**config.mk**
```make
export PLATFORM = ihp-sg13g2
export DESIGN_NAME = serial_adder
export DESIGN_NICKNAME = d
export VERILOG_FILES = /design/src/rtl/serial_adder_pkg.sv /design/src/rtl/serial_adder_fa.sv /design/src/rtl/serial_adder.sv
export SDC_FILE = /design/constraint.sdc
export NUM_CORES = 1
export LEC_CHECK = 0
export ABC_AREA = 1
export ABC_CLOCK_PERIOD_IN_PS = 800
export BUFFER_PORTS_ARGS = -buffer_cell sg13g2_buf_4
export CORE_ASPECT_RATIO = 0.6
export CORE_MARGIN = 25
export CORE_UTILIZATION = 39
export DETAILED_ROUTE_END_ITERATION = 10
export SLEW_MARGIN = 20
export SYNTH_ARGS = -nofsm -noshare
export SYNTH_HDL_FRONTEND = slang
export SYNTH_HIERARCHICAL = 1
export SYNTH_SLANG_ARGS = --single-unit
```
**constraint.sdc**
```tcl
create_clock -name clk -period 0.8 [get_ports clk]
set_input_delay 0.12 -clock clk [delete_from_list [all_inputs] [get_ports clk]]
set_output_delay 0.12 -clock clk [all_outputs]
set_load 0.02 [all_outputs]
```
**src/rtl/serial_adder_pkg.sv**
```systemverilog
// Shared types for the bit-serial adder: FSM state encoding and counter sizing.
package serial_adder_pkg;

   typedef enum logic [1:0] {
      S_IDLE = 2'd0,
      S_RUN  = 2'd1,
      S_DONE = 2'd2
   } state_t;

   // Bit counter must index WIDTH bits but never collapse to zero width.
   function automatic int cnt_w(input int w);
      return (w > 1) ? $clog2(w) : 1;
   endfunction

endpackage

```
**src/rtl/serial_adder_fa.sv**
```systemverilog
// 1-bit full adder cell; the only arithmetic element of the serial adder.
module full_adder (
   input  logic a,
   input  logic b,
   input  logic cin,
   output logic cout,
   output logic sum
);

   assign sum  = a ^ b ^ cin;
   assign cout = (a & b) | (cin & (a ^ b));

endmodule

```
**src/rtl/serial_adder.sv**
```systemverilog
// Bit-serial adder: parallel operands in, LSB-first through one full_adder,
// parallel {cout, sum} out, valid/ready on both sides.
module serial_adder
   import serial_adder_pkg::*;
#(
   parameter int WIDTH = 8
) (
   input  logic             clk,
   input  logic             rst,
   input  logic             in_valid,
   output logic             in_ready,
   input  logic [WIDTH-1:0] a,
   input  logic [WIDTH-1:0] b,
   input  logic             cin,
   output logic             out_valid,
   input  logic             out_ready,
   output logic [WIDTH-1:0] sum,
   output logic             cout
);

   localparam int            CW   = cnt_w(WIDTH);
   localparam logic [CW-1:0] LAST = CW'(WIDTH - 1);

   state_t           state, state_nx;
   logic [WIDTH-1:0] a_sr, b_sr, sum_sr, sum_nx;
   logic [CW-1:0]    cnt;
   logic             carry;
   logic             fa_sum, fa_cout;

   full_adder u_fa (
      .a    (a_sr[0]),
      .b    (b_sr[0]),
      .cin  (carry),
      .cout (fa_cout),
      .sum  (fa_sum)
   );

   // New sum bit enters at the MSB so after WIDTH shifts bit 0 is the LSB.
   always_comb begin
      sum_nx          = sum_sr >> 1;
      sum_nx[WIDTH-1] = fa_sum;
   end

   always_ff @(posedge clk or posedge rst) begin
      if (rst) state <= S_IDLE;
      else     state <= state_nx;
   end

   always_comb begin
      state_nx = S_IDLE;
      case (state)
         S_IDLE: state_nx = in_valid ? S_RUN : S_IDLE;
         S_RUN:  state_nx = (cnt == LAST) ? S_DONE : S_RUN;
         S_DONE: state_nx = out_ready ? S_IDLE : S_DONE;
         default: state_nx = S_IDLE;
      endcase
   end

   always_ff @(posedge clk or posedge rst) begin
      if (rst) begin
         a_sr   <= '0;
         b_sr   <= '0;
         sum_sr <= '0;
         carry  <= 1'b0;
         cnt    <= '0;
      end else begin
         case (state)
            S_IDLE: if (in_valid) begin
               a_sr   <= a;
               b_sr   <= b;
               sum_sr <= '0;
               carry  <= cin;
               cnt    <= '0;
            end
            S_RUN: begin
               a_sr   <= a_sr >> 1;
               b_sr   <= b_sr >> 1;
               sum_sr <= sum_nx;
               carry  <= fa_cout;
               cnt    <= cnt + CW'(1);
            end
            default: ;
         endcase
      end
   end

   // Result is gated to DONE so a partial sum is never visible.
   always_comb begin
      in_ready  = 1'b0;
      out_valid = 1'b0;
      sum       = '0;
      cout      = 1'b0;
      case (state)
         S_IDLE: in_ready = 1'b1;
         S_DONE: begin
            out_valid = 1'b1;
            sum       = sum_sr;
            cout      = carry;
         end
         default: ;
      endcase
   end

endmodule
```
==> impl_table.tex, run 1 <==
\begin{tabular}{lr}
\hline
Metric & Value \\
\hline
\multicolumn{2}{l}{\textbf{Setup path}} \\
Crit start category & flip-flop \\
Data required, critical path & between 600 and 700 ps \\
CP endpoint kind & output port \\
R2r worst-path depth & 8 \\
Reg-to-reg critical path startpoint & state[1] \\
Setup slack of the worst register-to-register path & -90 ps \\
Largest fanout of any net on the critical path & 5 \\
Type of the setup path with the least slack & reg -> out \\
RR Endpoint & b\_sr[6] \\
Arrival @ worst endpoint & just over 800 ps \\
\multicolumn{2}{l}{\textbf{Placement}} \\
HPWL Detailed & between 4 and 5 mm \\
Placer congestion estimate & between 0.4 and 0.5 \\
I/O Buffers & 31 \\
\multicolumn{2}{l}{\textbf{Min path}} \\
Terminating pin of the worst hold path & a\_sr[7] \\
Worst Hold Depth & 3 \\
Class of the tightest hold or removal check & in -> reg \\
Hold\_sp & a[7] \\
\multicolumn{2}{l}{\textbf{Yosys}} \\
Number of storage elements in the synthesis netlist & 30 \\
Library cell with the largest summed area after synthesis & sg13g2\_dfrbpq\_1 \\
Yosys synthesis warning count & 4 \\
Distinct cells, synth & 20 \\
Simple-gate share of the synthesized area & between 30\% and 40\% \\
Cells after Synth & between 150 and 200 \\
Post-synthesis average cell area & roughly 15 sq um \\
Proportion of synthesized chip area in sequential cells & 51.1\% \\
Multiplexer share of the synthesized area & 0\% \\
Area of the mapped netlist & $\sim$0.0029 sq mm \\
Leading register cell type out of synthesis & sg13g2\_dfrbpq\_1 \\
Complex-gate fraction of the synthesized area & under 10\% \\
Net count after synthesis & about 220 \\
Cell types occupying the most area after synthesis & sg13g2\_dfrbpq\_1, sg13g2\_nand2\_1, sg13g2\_nand3\_1, sg13g2\_o21ai\_1, sg13g2\_inv\_1 \\
Synth cell count leaders & sg13g2\_nand2\_1, sg13g2\_dfrbpq\_1, sg13g2\_nand3\_1 \\
Combinational family with the most area after synthesis & simple AND/OR/NAND/NOR gates \\
Most frequent cell after synthesis & sg13g2\_nand2\_1 \\
Synthesized-area fraction occupied by xor and xnor cells & less than 1\% \\
Top cell type's share of synthesized area & around half \\
\multicolumn{2}{l}{\textbf{Timing}} \\
Final setup violation count & 36 \\
Worst slew pin tran & 127 ps \\
Tightest slew margin relative to the limit & a little over nine tenths \\
Tcrit/Tclk final & 116\% \\
Final hold violation count & 0 \\
Post-layout worst setup margin & -126 ps \\
Achievable Freq & 1080 MHz \\
Number of max-fanout violations in the final report & 0 \\
Tmin final & between 900 and 1000 ps \\
Max-slew violation total from the final report & 0 \\
Unrepaired setup endpoints after global routing & true \\
Setup Skew & between 5 and 6 ps \\
\multicolumn{2}{l}{\textbf{Global routing}} \\
Maximum number of pins on one net before global-route repair & 9 \\
Global-route wire length before repair & just under 10 mm \\
Number of global-route vias before repair & approximately 1600 \\
Grt total ovfl & 0 \\
Number of antenna violations at the first check in global routing & 0 \\
Global-route usage over all layers & 4.58\% \\
\multicolumn{2}{l}{\textbf{Floorplan}} \\
\# rows & 17 \\
Die Outline Area & 0.0187 sq mm \\
Die extent in x & roughly 160 um \\
Well Taps & 0 \\
Starting density of the core & 40.5\% \\
Placeable core area & about 0.0071 sq mm \\
Die Span Y & 117 um \\
Io pins & 32 \\
\multicolumn{2}{l}{\textbf{Flow run}} \\
Max-cap viol count & 0 \\
\multicolumn{2}{l}{\textbf{Clock tree}} \\
Insertion delay of the later-clocked pin in the worst-skew pair & between 200 and 250 ps \\
Hold-fix buffers at CTS & 0 \\
Clock-pin slew on the worst setup and hold paths & approximately 40 ps \\
Number of sinks on the clock net & 30 \\
Maximum clock insertion buffer count & 2 \\
H-tree Lvls & 3 \\
Root buffer cell & sg13g2\_buf\_4 \\
Clock tree from TritonCTS & done \\
Clock buffers created by TritonCTS & 9 \\
\multicolumn{2}{l}{\textbf{Detailed routing}} \\
Final ANT Viol Nets & 0 \\
Vias/cell & between 5 and 6 \\
Detailed-route wire length & 5.78 mm \\
Drt initial violations & slightly above 80 \\
Remaining design rule violation count & 0 \\
Vias post-DR & 1394 \\
Number of detailed-route iterations in the first pass & 4 \\
Post-detailed-route wirelength per cell & about 21 um \\
\multicolumn{2}{l}{\textbf{Pwr}} \\
Total power density per cell area & 1590 mW/mm\^{}2 \\
Leak pwr & 228 nW \\
Power after layout & 6.23 mW \\
Worst IR Drop VDD & 21.9 mV \\
\multicolumn{2}{l}{\textbf{Run status}} \\
Violated checks & setup timing \\
Run status & complete, but fails checks \\
\multicolumn{2}{l}{\textbf{Finish}} \\
Fin nets & around 290 \\
Layout cell share with drive strength beyond 1 & about a third \\
Relative area change from synthesis to final layout & 36.4\% \\
Antenna diode count & 0 \\
Core utilization of the finished layout & a little under three fifths \\
\hline
\end{tabular}
-- placed cells by master, fill, tap and decap left out, types with 2 or more instances in the layout --
cell type / count
sg13g2_nand2_1: 79
sg13g2_buf_4: 34
sg13g2_dfrbpq_1: 28
sg13g2_nand3_1: 23
sg13g2_buf_8: 19
sg13g2_inv_1: 18
sg13g2_buf_1: 15
sg13g2_o21ai_1: 14
sg13g2_buf_2: 11
sg13g2_nor2_2: 10
sg13g2_inv_2: 3
sg13g2_nand2_2: 3
sg13g2_nand2b_1: 3
sg13g2_dfrbpq_2: 2
-- worst max-delay path, stage by stage, from the launching register on --
cell and delay (ps):
sg13g2_dfrbpq_2 190, sg13g2_buf_2 80, sg13g2_nand2_2 70, sg13g2_buf_8 100
sg13g2_nor2_2 70, sg13g2_buf_8 90
-- sequential cells by signal (all words and copies together), names as in the netlist --
| name | cells |
|---|---|
| cnt | 3 |
| state | 2 |
| sum_sr | 8 |
| a_sr | 8 |
| b_sr | 8 |
| carry | 1 |
-- area by class of cell --
| type | count | area, sq um |
|---|---|---|
| clock inverter | 2 | 10.9 |
| inverter | 21 | 138 |
| multi-input combinational | 138 | 1150 |
| timing repair buffer | 70 | 1020 |
| fill | 403 | 3170 |
| clock buffer | 9 | 131 |
| sequential | 30 | 1470 |
-- repair_timing --
item                       in CTS  in global routing
resized for setup              31                  4
setup buffers                   8                  1
hold endpoints to repair        0                  0
pin swaps                       3                  3
setup endpoints to repair      27                 41
-- power breakdown --
part	switching [mW]	internal, mW
registers	0.225	2.95
clock network	0.357	0.418
logic	1.16	1.12
-- metrics by stage --
step | setup TNS, ps | cell area (sq um) | instances | hold WS (ps) | setup WS [ps]
floorplan | 0 | 2880 | 197 | 219 | 27.6
global placement | -5.74 | 3480 | 250 | 277 | -2.97
detailed placement | -124 | 3480 | 250 | 282 | -23.5
CTS | -2120 | 3890 | 269 | 65.2 | -136
global route | -5360 | 3920 | 270 | 58.9 | -185
finish | -2710 | 3920 | 270 | 66.9 | -126
-- per-layer routing --
layer	GRT usage (%)	vias to the layer above	wire [um]
Metal5	0	-	4
Metal4	0	2	52
Metal3	8.64	24	2920
Metal2	9.75	586	2800
Metal1	-	782	-
-- worst max-delay path by stage --
stage | start | endpoint | cells after the start
2_1_floorplan | state[0] | sum_sr[7] | 6
3_3_place_gp | state[0] | a_sr[1] | 4
3_5_place_dp | state[0] | sum_sr[4] | 5
4_1_cts | state[1] | sum[4] | 5
5_1_grt | state[1] | sum[4] | 5
6_report | state[1] | sum[5] | 5
-- cell families after synthesis --
logic type | Yosys count
simple gates | 121
flops | 30
buf+inv | 29
compound gates | 16
xor+xnor | 1
(Power assumes the default switching activity.)
==> inputs of run 2 (changes only) <==
--- a/config.mk
+++ b/config.mk
@@ -12,6 +12,7 @@
 export CORE_MARGIN = 25
 export CORE_UTILIZATION = 39
 export DETAILED_ROUTE_END_ITERATION = 10
+export SETUP_SLACK_MARGIN = 0.5
 export SLEW_MARGIN = 20
 export SYNTH_ARGS = -nofsm -noshare
 export SYNTH_HDL_FRONTEND = slang
==> impl_table.tex, run 2 (synthesis gave the netlist of run 1 again) <==
\begin{tabular}{lr}
\hline
Metric & Value \\
\hline
\multicolumn{2}{l}{\textbf{Run status}} \\
Run status & complete, but fails checks \\
Violated checks & setup timing \\
\multicolumn{2}{l}{\textbf{Floorplan}} \\
Die extent in x & 161 um (unchanged) \\
Well Taps & 0 (unchanged) \\
Die Span Y & 117 um (unchanged) \\
Placeable core area & 0.00709 sq mm (unchanged) \\
Die Outline Area & 0.0187 sq mm (unchanged) \\
\# rows & 17 (unchanged) \\
Io pins & 32 (unchanged) \\
Starting density of the core & 40.5\% (unchanged) \\
\multicolumn{2}{l}{\textbf{Global routing}} \\
Number of antenna violations at the first check in global routing & 0 (unchanged) \\
Global-route wire length before repair & 9.38 mm (-2.4\%) \\
Number of global-route vias before repair & 1513 (-4.5\%) \\
Global-route usage over all layers & 4.52\% (-0.057 points) \\
Grt total ovfl & 0 (unchanged) \\
Maximum number of pins on one net before global-route repair & 9 (unchanged) \\
\multicolumn{2}{l}{\textbf{Timing}} \\
Post-layout worst setup margin & -151 ps (-25.3 ps) \\
Worst slew pin tran & 161 ps (+34.4 ps) \\
Max-slew violation total from the final report & 0 (unchanged) \\
Achievable Freq & 1050 MHz (-2.7\%) \\
Tcrit/Tclk final & 119\% (+3.2 points) \\
Tmin final & 951 ps (+25.3 ps) \\
Tightest slew margin relative to the limit & 93.6\% (-1.4 points) \\
Setup Skew & 2.21 ps (-3.21 ps) \\
Number of max-fanout violations in the final report & 0 (unchanged) \\
Final setup violation count & 40 (+11\%) \\
Final hold violation count & 0 (unchanged) \\
Unrepaired setup endpoints after global routing & true \\
\multicolumn{2}{l}{\textbf{Clock tree}} \\
Clock tree from TritonCTS & done \\
H-tree Lvls & 3 (unchanged) \\
Hold-fix buffers at CTS & 0 (unchanged) \\
Insertion delay of the later-clocked pin in the worst-skew pair & 230 ps (about the same) \\
Maximum clock insertion buffer count & 2 (unchanged) \\
Root buffer cell & sg13g2\_buf\_4 \\
Clock buffers created by TritonCTS & 9 (unchanged) \\
Number of sinks on the clock net & 30 (unchanged) \\
Clock-pin slew on the worst setup and hold paths & 40 ps (about the same) \\
\multicolumn{2}{l}{\textbf{Setup path}} \\
Data required, critical path & 680 ps (about the same) \\
CP endpoint kind & output port \\
Reg-to-reg critical path startpoint & state[0] \\
Top delay family on crit path & buffers and inverters \\
Largest fanout of any net on the critical path & 3 (-2) \\
Critical-path top delay cell & sg13g2\_dfrbpq\_2 \\
Combined buffer and inverter count along the critical path & 3 (unchanged) \\
Crit path top cell by count & sg13g2\_buf\_8 \\
Arrival @ worst endpoint & 830 ps (+20 ps) \\
Type of the setup path with the least slack & reg -> out \\
Worst-path cell chain & buf\_2 > nand2\_2 > buf\_8 > nor2\_2 > buf\_8 \\
Highest cell delay on the worst timing path & 200 ps (about the same) \\
Launch point of the worst path & state[1] \\
Crit start category & flip-flop \\
\multicolumn{2}{l}{\textbf{Pwr}} \\
Net Sw Frac & 29.0\% (+1.1 points) \\
Worst IR Drop VDD & 49.9 mV (+130\%) \\
Total power density per cell area & 1590 mW/mm\^{}2 (+0.38\%) \\
Proportion of power drawn by flip-flops and latches & 47.6\% (-3.4 points) \\
Part of the power in the clock network & 11.5\% (-0.9 points) \\
Leak pwr & 214 nW (-6.0\%) \\
Switching power & 1.98 mW (+14\%) \\
Combinational share of power & 40.9\% (+4.3 points) \\
Internal power contribution & 4.84 mW (+7.7\%) \\
\multicolumn{2}{l}{\textbf{Placement}} \\
Total cell area at the placement stage & 0.00360 sq mm (+3.3\%) \\
I/O Buffers & 31 (unchanged) \\
HPWL Detailed & 4.53 mm (+2.5\%) \\
Placer congestion estimate & 0.496 (+1.3\%) \\
Worst setup timing slack at the placement stage & -75.1 ps (-51.6 ps) \\
\multicolumn{2}{l}{\textbf{Detailed routing}} \\
Remaining design rule violation count & 0 (unchanged) \\
Drt initial violations & 91 (+12\%) \\
Vias post-DR & 1404 (+0.72\%) \\
Final ANT Viol Nets & 0 (unchanged) \\
Vias/cell & 5.20 (+0.72\%) \\
Post-detailed-route wirelength per cell & 22.7 um (+6.2\%) \\
Number of detailed-route iterations in the first pass & 4 (unchanged) \\
Detailed-route wire length & 6.14 mm (+6.2\%) \\
\multicolumn{2}{l}{\textbf{Finish}} \\
Relative area change from synthesis to final layout & 48.6\% \\
Area taken by flip-flops and latches & 0.00147 sq mm (unchanged) \\
Multi-input gate area & 0.00128 sq mm (+12\%) \\
Regs by FF count & a\_sr (8), b\_sr (8), sum\_sr (8) \\
Most common library cell in the layout ignoring fill and taps & sg13g2\_nand2\_1 \\
Total of fill cells in the finished design & 395 (-2.0\%) \\
Summed area of non-filler cells in the final layout & 0.00427 sq mm (+8.9\%) \\
Antenna diode count & 0 (unchanged) \\
Most used cells in the layout excluding fill and tap cells & sg13g2\_nand2\_1, sg13g2\_nand2\_2, sg13g2\_buf\_4 \\
Fin nets & 291 (unchanged) \\
Layout cell share with drive strength beyond 1 & 45.9\% (+14 points) \\
\multicolumn{2}{l}{\textbf{Min path}} \\
Hold\_sp & b[7] \\
Class of the tightest hold or removal check & in -> reg \\
\multicolumn{2}{l}{\textbf{Flow run}} \\
Max-cap viol count & 0 (unchanged) \\
\hline
\end{tabular}
==> run 2: path summary, 6_finish.rpt <==
kind,slack (ps),cells past startpoint,endpoint
hold / removal,60,3,b_sr[7]
max in group asynchronous,500,3,carry
setup reg to reg,-110,6,cnt[1]
hold reg to reg,290,2,sum_sr[6]
setup / recovery,-150,5,sum[5]
min in group asynchronous,110,2,b_sr[6]
==> run 2: cell type report <==
type	count	area share, %
Sequential cell	30	34.5
Inverter	21	4.16
Clock buffer	9	3.06
Clock inverter	2	0.255
Timing Repair Buffer	70	28.0
Multi-Input combinational cell	138	30.0
==> run 2: power by group through the flow <==
stage	Combinational (mW)	Sequential, mW	Clock, mW
2_1_floorplan	1.48	3.17	0
3_3_place_gp	2.07	3.22	0
3_5_place_dp	2.10	3.23	0
4_1_cts	2.36	3.22	0.798
5_1_grt	3.07	3.30	0.870
6_report	2.79	3.25	0.782
==> run 2: per-layer routing <==
layer	wire length, um	up-vias	GRT usage (%)
Metal2	3280	611	10.6
Metal4	47	0	0
Metal3	2810	10	7.77
Metal5	0	-	0
Metal1	-	783	-
==> run 2: worst register-to-register path: cells and delay by family (launching register included) <==
family	cells	stage delay (ps)
flip-flops	1	210
AO/OA/AOI/OAI	2	230
buffers and inverters	4	350
==> run 2: metrics by stage <==
stage	TNS [ps]	hold WS (ps)	util, %	total power [mW]	cells
2_1_floorplan	0	219	-	4.65	197
3_3_place_gp	-1.54	276	50.7	5.29	251
3_5_place_dp	-598	280	50.7	5.33	251
4_1_cts	-2000	51.7	56.4	6.38	264
5_1_grt	-6400	46.4	60.2	7.23	270
6_report	-3790	56.6	60.2	6.81	270
==> run 2: what timing repair did <==
action | 4_1_cts | 5_1_grt
endpoints found under the setup margin | 49 | 41
setup buffers | 2 | 6
gates resized for setup | 40 | 29
pin swaps | 3 | 8
==> inputs of run 3 (changes only) <==
--- a/config.mk
+++ b/config.mk
@@ -11,6 +11,7 @@
 export CORE_ASPECT_RATIO = 0.6
 export CORE_MARGIN = 25
 export CORE_UTILIZATION = 39
+export CTS_BUF_LIST = sg13g2_buf_8
 export DETAILED_ROUTE_END_ITERATION = 10
 export SETUP_SLACK_MARGIN = 0.5
 export SLEW_MARGIN = 20
==> impl_table.tex, run 3 (synthesis gave the netlist of run 1 again) <==
\begin{tabular}{lr}
\hline
Metric & Value \\
\hline
\multicolumn{2}{l}{\textbf{Clock tree}} \\
Number of sinks on the clock net & 30 (unchanged) \\
Clock buffers created by TritonCTS & 9 (unchanged) \\
H-tree Lvls & 3 (unchanged) \\
Maximum clock insertion buffer count & 2 (unchanged) \\
Root buffer cell & sg13g2\_buf\_8 \\
Clock-pin slew on the worst setup and hold paths & 20 ps (-20 ps) \\
Clock tree from TritonCTS & done \\
Insertion delay of the later-clocked pin in the worst-skew pair & 170 ps (-60 ps) \\
\multicolumn{2}{l}{\textbf{Finish}} \\
Most used cells in the layout excluding fill and tap cells & sg13g2\_nand2\_1, sg13g2\_nand2\_2, sg13g2\_buf\_8 \\
Regs by FF count & a\_sr (8), b\_sr (8), sum\_sr (8) \\
Relative area change from synthesis to final layout & 53.2\% \\
Antenna diode count & 0 (unchanged) \\
Core utilization of the finished layout & 62.1\% (+1.9 points) \\
Total of fill cells in the finished design & 372 (-5.8\%) \\
Layout cell share with drive strength beyond 1 & 45.1\% (-0.87 points) \\
Summed area of non-filler cells in the final layout & 0.00441 sq mm (+3.1\%) \\
Fin nets & 294 (+1.0\%) \\
Most common library cell in the layout ignoring fill and taps & sg13g2\_nand2\_1 \\
\multicolumn{2}{l}{\textbf{Timing}} \\
Worst slew pin tran & 163 ps (+1.76 ps) \\
Setup Skew & 1.69 ps (-0.525 ps) \\
Tcrit/Tclk final & 111\% (-7.7 points) \\
Tmin final & 890 ps (-61.3 ps) \\
Unrepaired setup endpoints after global routing & true \\
Final hold violation count & 0 (unchanged) \\
Achievable Freq & 1120 MHz (+6.9\%) \\
Max-slew violation total from the final report & 0 (unchanged) \\
Setup TNS & -1890 ps (+1900 ps) \\
Final setup violation count & 39 (-2.5\%) \\
Tightest slew margin relative to the limit & 93.5\% (about the same) \\
Post-layout worst setup margin & -89.8 ps (+61.3 ps) \\
Number of max-fanout violations in the final report & 0 (unchanged) \\
\multicolumn{2}{l}{\textbf{Floorplan}} \\
Starting density of the core & 40.5\% (unchanged) \\
Placeable core area & 0.00709 sq mm (unchanged) \\
Die extent in x & 161 um (unchanged) \\
Well Taps & 0 (unchanged) \\
Io pins & 32 (unchanged) \\
Die Outline Area & 0.0187 sq mm (unchanged) \\
\# rows & 17 (unchanged) \\
Die Span Y & 117 um (unchanged) \\
\multicolumn{2}{l}{\textbf{Pwr}} \\
Power after layout & 7.33 mW (+7.6\%) \\
Worst IR Drop VDD & 20.3 mV (-59\%) \\
Total power density per cell area & 1660 mW/mm\^{}2 (+4.4\%) \\
Leak pwr & 212 nW (-0.82\%) \\
\multicolumn{2}{l}{\textbf{Detailed routing}} \\
Number of detailed-route iterations in the first pass & 4 (unchanged) \\
Post-detailed-route wirelength per cell & 22.4 um (-1.5\%) \\
Remaining design rule violation count & 0 (unchanged) \\
Detail Route Metal3 WL & 2.82 mm (+0.61\%) \\
Vias/cell & 5.18 (-0.39\%) \\
Drt initial violations & 81 (-11\%) \\
Detailed-route wire length & 6.11 mm (-0.41\%) \\
Metal4 Routed Length & 79 um (+68\%) \\
Vias post-DR & 1414 (+0.71\%) \\
Detailed-routing wirelength on Metal2 & 3.21 mm (-2.3\%) \\
Final ANT Viol Nets & 0 (unchanged) \\
\multicolumn{2}{l}{\textbf{Flow run}} \\
Max-cap viol count & 0 (unchanged) \\
\multicolumn{2}{l}{\textbf{Run status}} \\
Violated checks & setup timing \\
Run status & complete, but fails checks \\
\multicolumn{2}{l}{\textbf{Setup path}} \\
Largest fanout of any net on the critical path & 7 (+4) \\
CP endpoint kind & output port \\
Crit start category & flip-flop \\
Arrival @ worst endpoint & 770 ps (-60 ps) \\
Type of the setup path with the least slack & reg -> out \\
Setup slack of the worst register-to-register path & -80 ps (+30 ps) \\
Data required, critical path & 680 ps (about the same) \\
\multicolumn{2}{l}{\textbf{Placement}} \\
HPWL Detailed & 4.53 mm (unchanged) \\
Placer congestion estimate & 0.496 (unchanged) \\
Total cell area at the placement stage & 0.00360 sq mm (unchanged) \\
Worst setup timing slack at the placement stage & -75.1 ps (unchanged) \\
I/O Buffers & 31 (unchanged) \\
\multicolumn{2}{l}{\textbf{Global routing}} \\
Grt total ovfl & 0 (unchanged) \\
Number of global-route vias before repair & 1528 (+0.99\%) \\
Maximum number of pins on one net before global-route repair & 9 (unchanged) \\
Number of antenna violations at the first check in global routing & 0 (unchanged) \\
Global-route wire length before repair & 9.63 mm (+2.6\%) \\
Global-route usage over all layers & 4.62\% (+0.099 points) \\
\multicolumn{2}{l}{\textbf{Min path}} \\
Class of the tightest hold or removal check & in -> reg \\
\hline
\end{tabular}
## run 3: timing repair
item / in CTS / in global routing
resized for setup: 63 / 12
pin swaps: 17 / 3
hold buffers: 0 / 0
setup buffers: 3 / 8
endpoints found under the setup margin: 69 / 44
hold endpoints to repair: 0 / 0
## run 3: layer usage
layer / track usage (%) / vias up / part of all wire, %
Metal1: - / 787 / -
Metal2: 11.1 / 611 / 53
Metal3: 7.72 / 16 / 46
Metal4: 0.0717 / 0 / 1.3
Metal5: 0 / - / 0
## run 3: metrics by stage
stage               hold slack, ps  instances
floorplan                      219        197
global placement               276        251
detailed placement             280        251
CTS                            110        265
global route                   120        273
finish                         121        273
## run 3: final cells by class
type | count | area, sq um | share of cell area (%)
clock buffers | 9 | 212 | 4.82
clock inverters | 2 | 10.9 | 0.247
multi-input cells | 138 | 1280 | 29.0
flip-flops and latches | 30 | 1470 | 33.4
inverters | 21 | 178 | 4.04
repair buffers | 73 | 1260 | 28.5
## run 3: where the power goes
part / switching [mW] / internal (mW)
sequential: 0.285 / 2.96
clock: 0.442 / 0.830
combinational: 1.32 / 1.50
total: 2.04 / 5.29
## run 3: critical path, cell delays in order (launching register included)
cell	delay, ps
sg13g2_dfrbpq_2	200
sg13g2_inv_2	50
sg13g2_nand2_2	90
sg13g2_buf_8	110
sg13g2_nor2_2	70
sg13g2_buf_8	80
## run 3: path summary, 6_finish.rpt
kind                       startpoint   endpoint  depth (start not counted)
min                              b[7]    b_sr[7]                          3
max                          state[0]     sum[2]                          5
min in group asynchronous         rst    b_sr[6]                          2
min reg2reg                 sum_sr[6]  sum_sr[6]                          2
max reg2reg                  state[1]     cnt[1]                          7
max in group asynchronous         rst     cnt[2]                          3
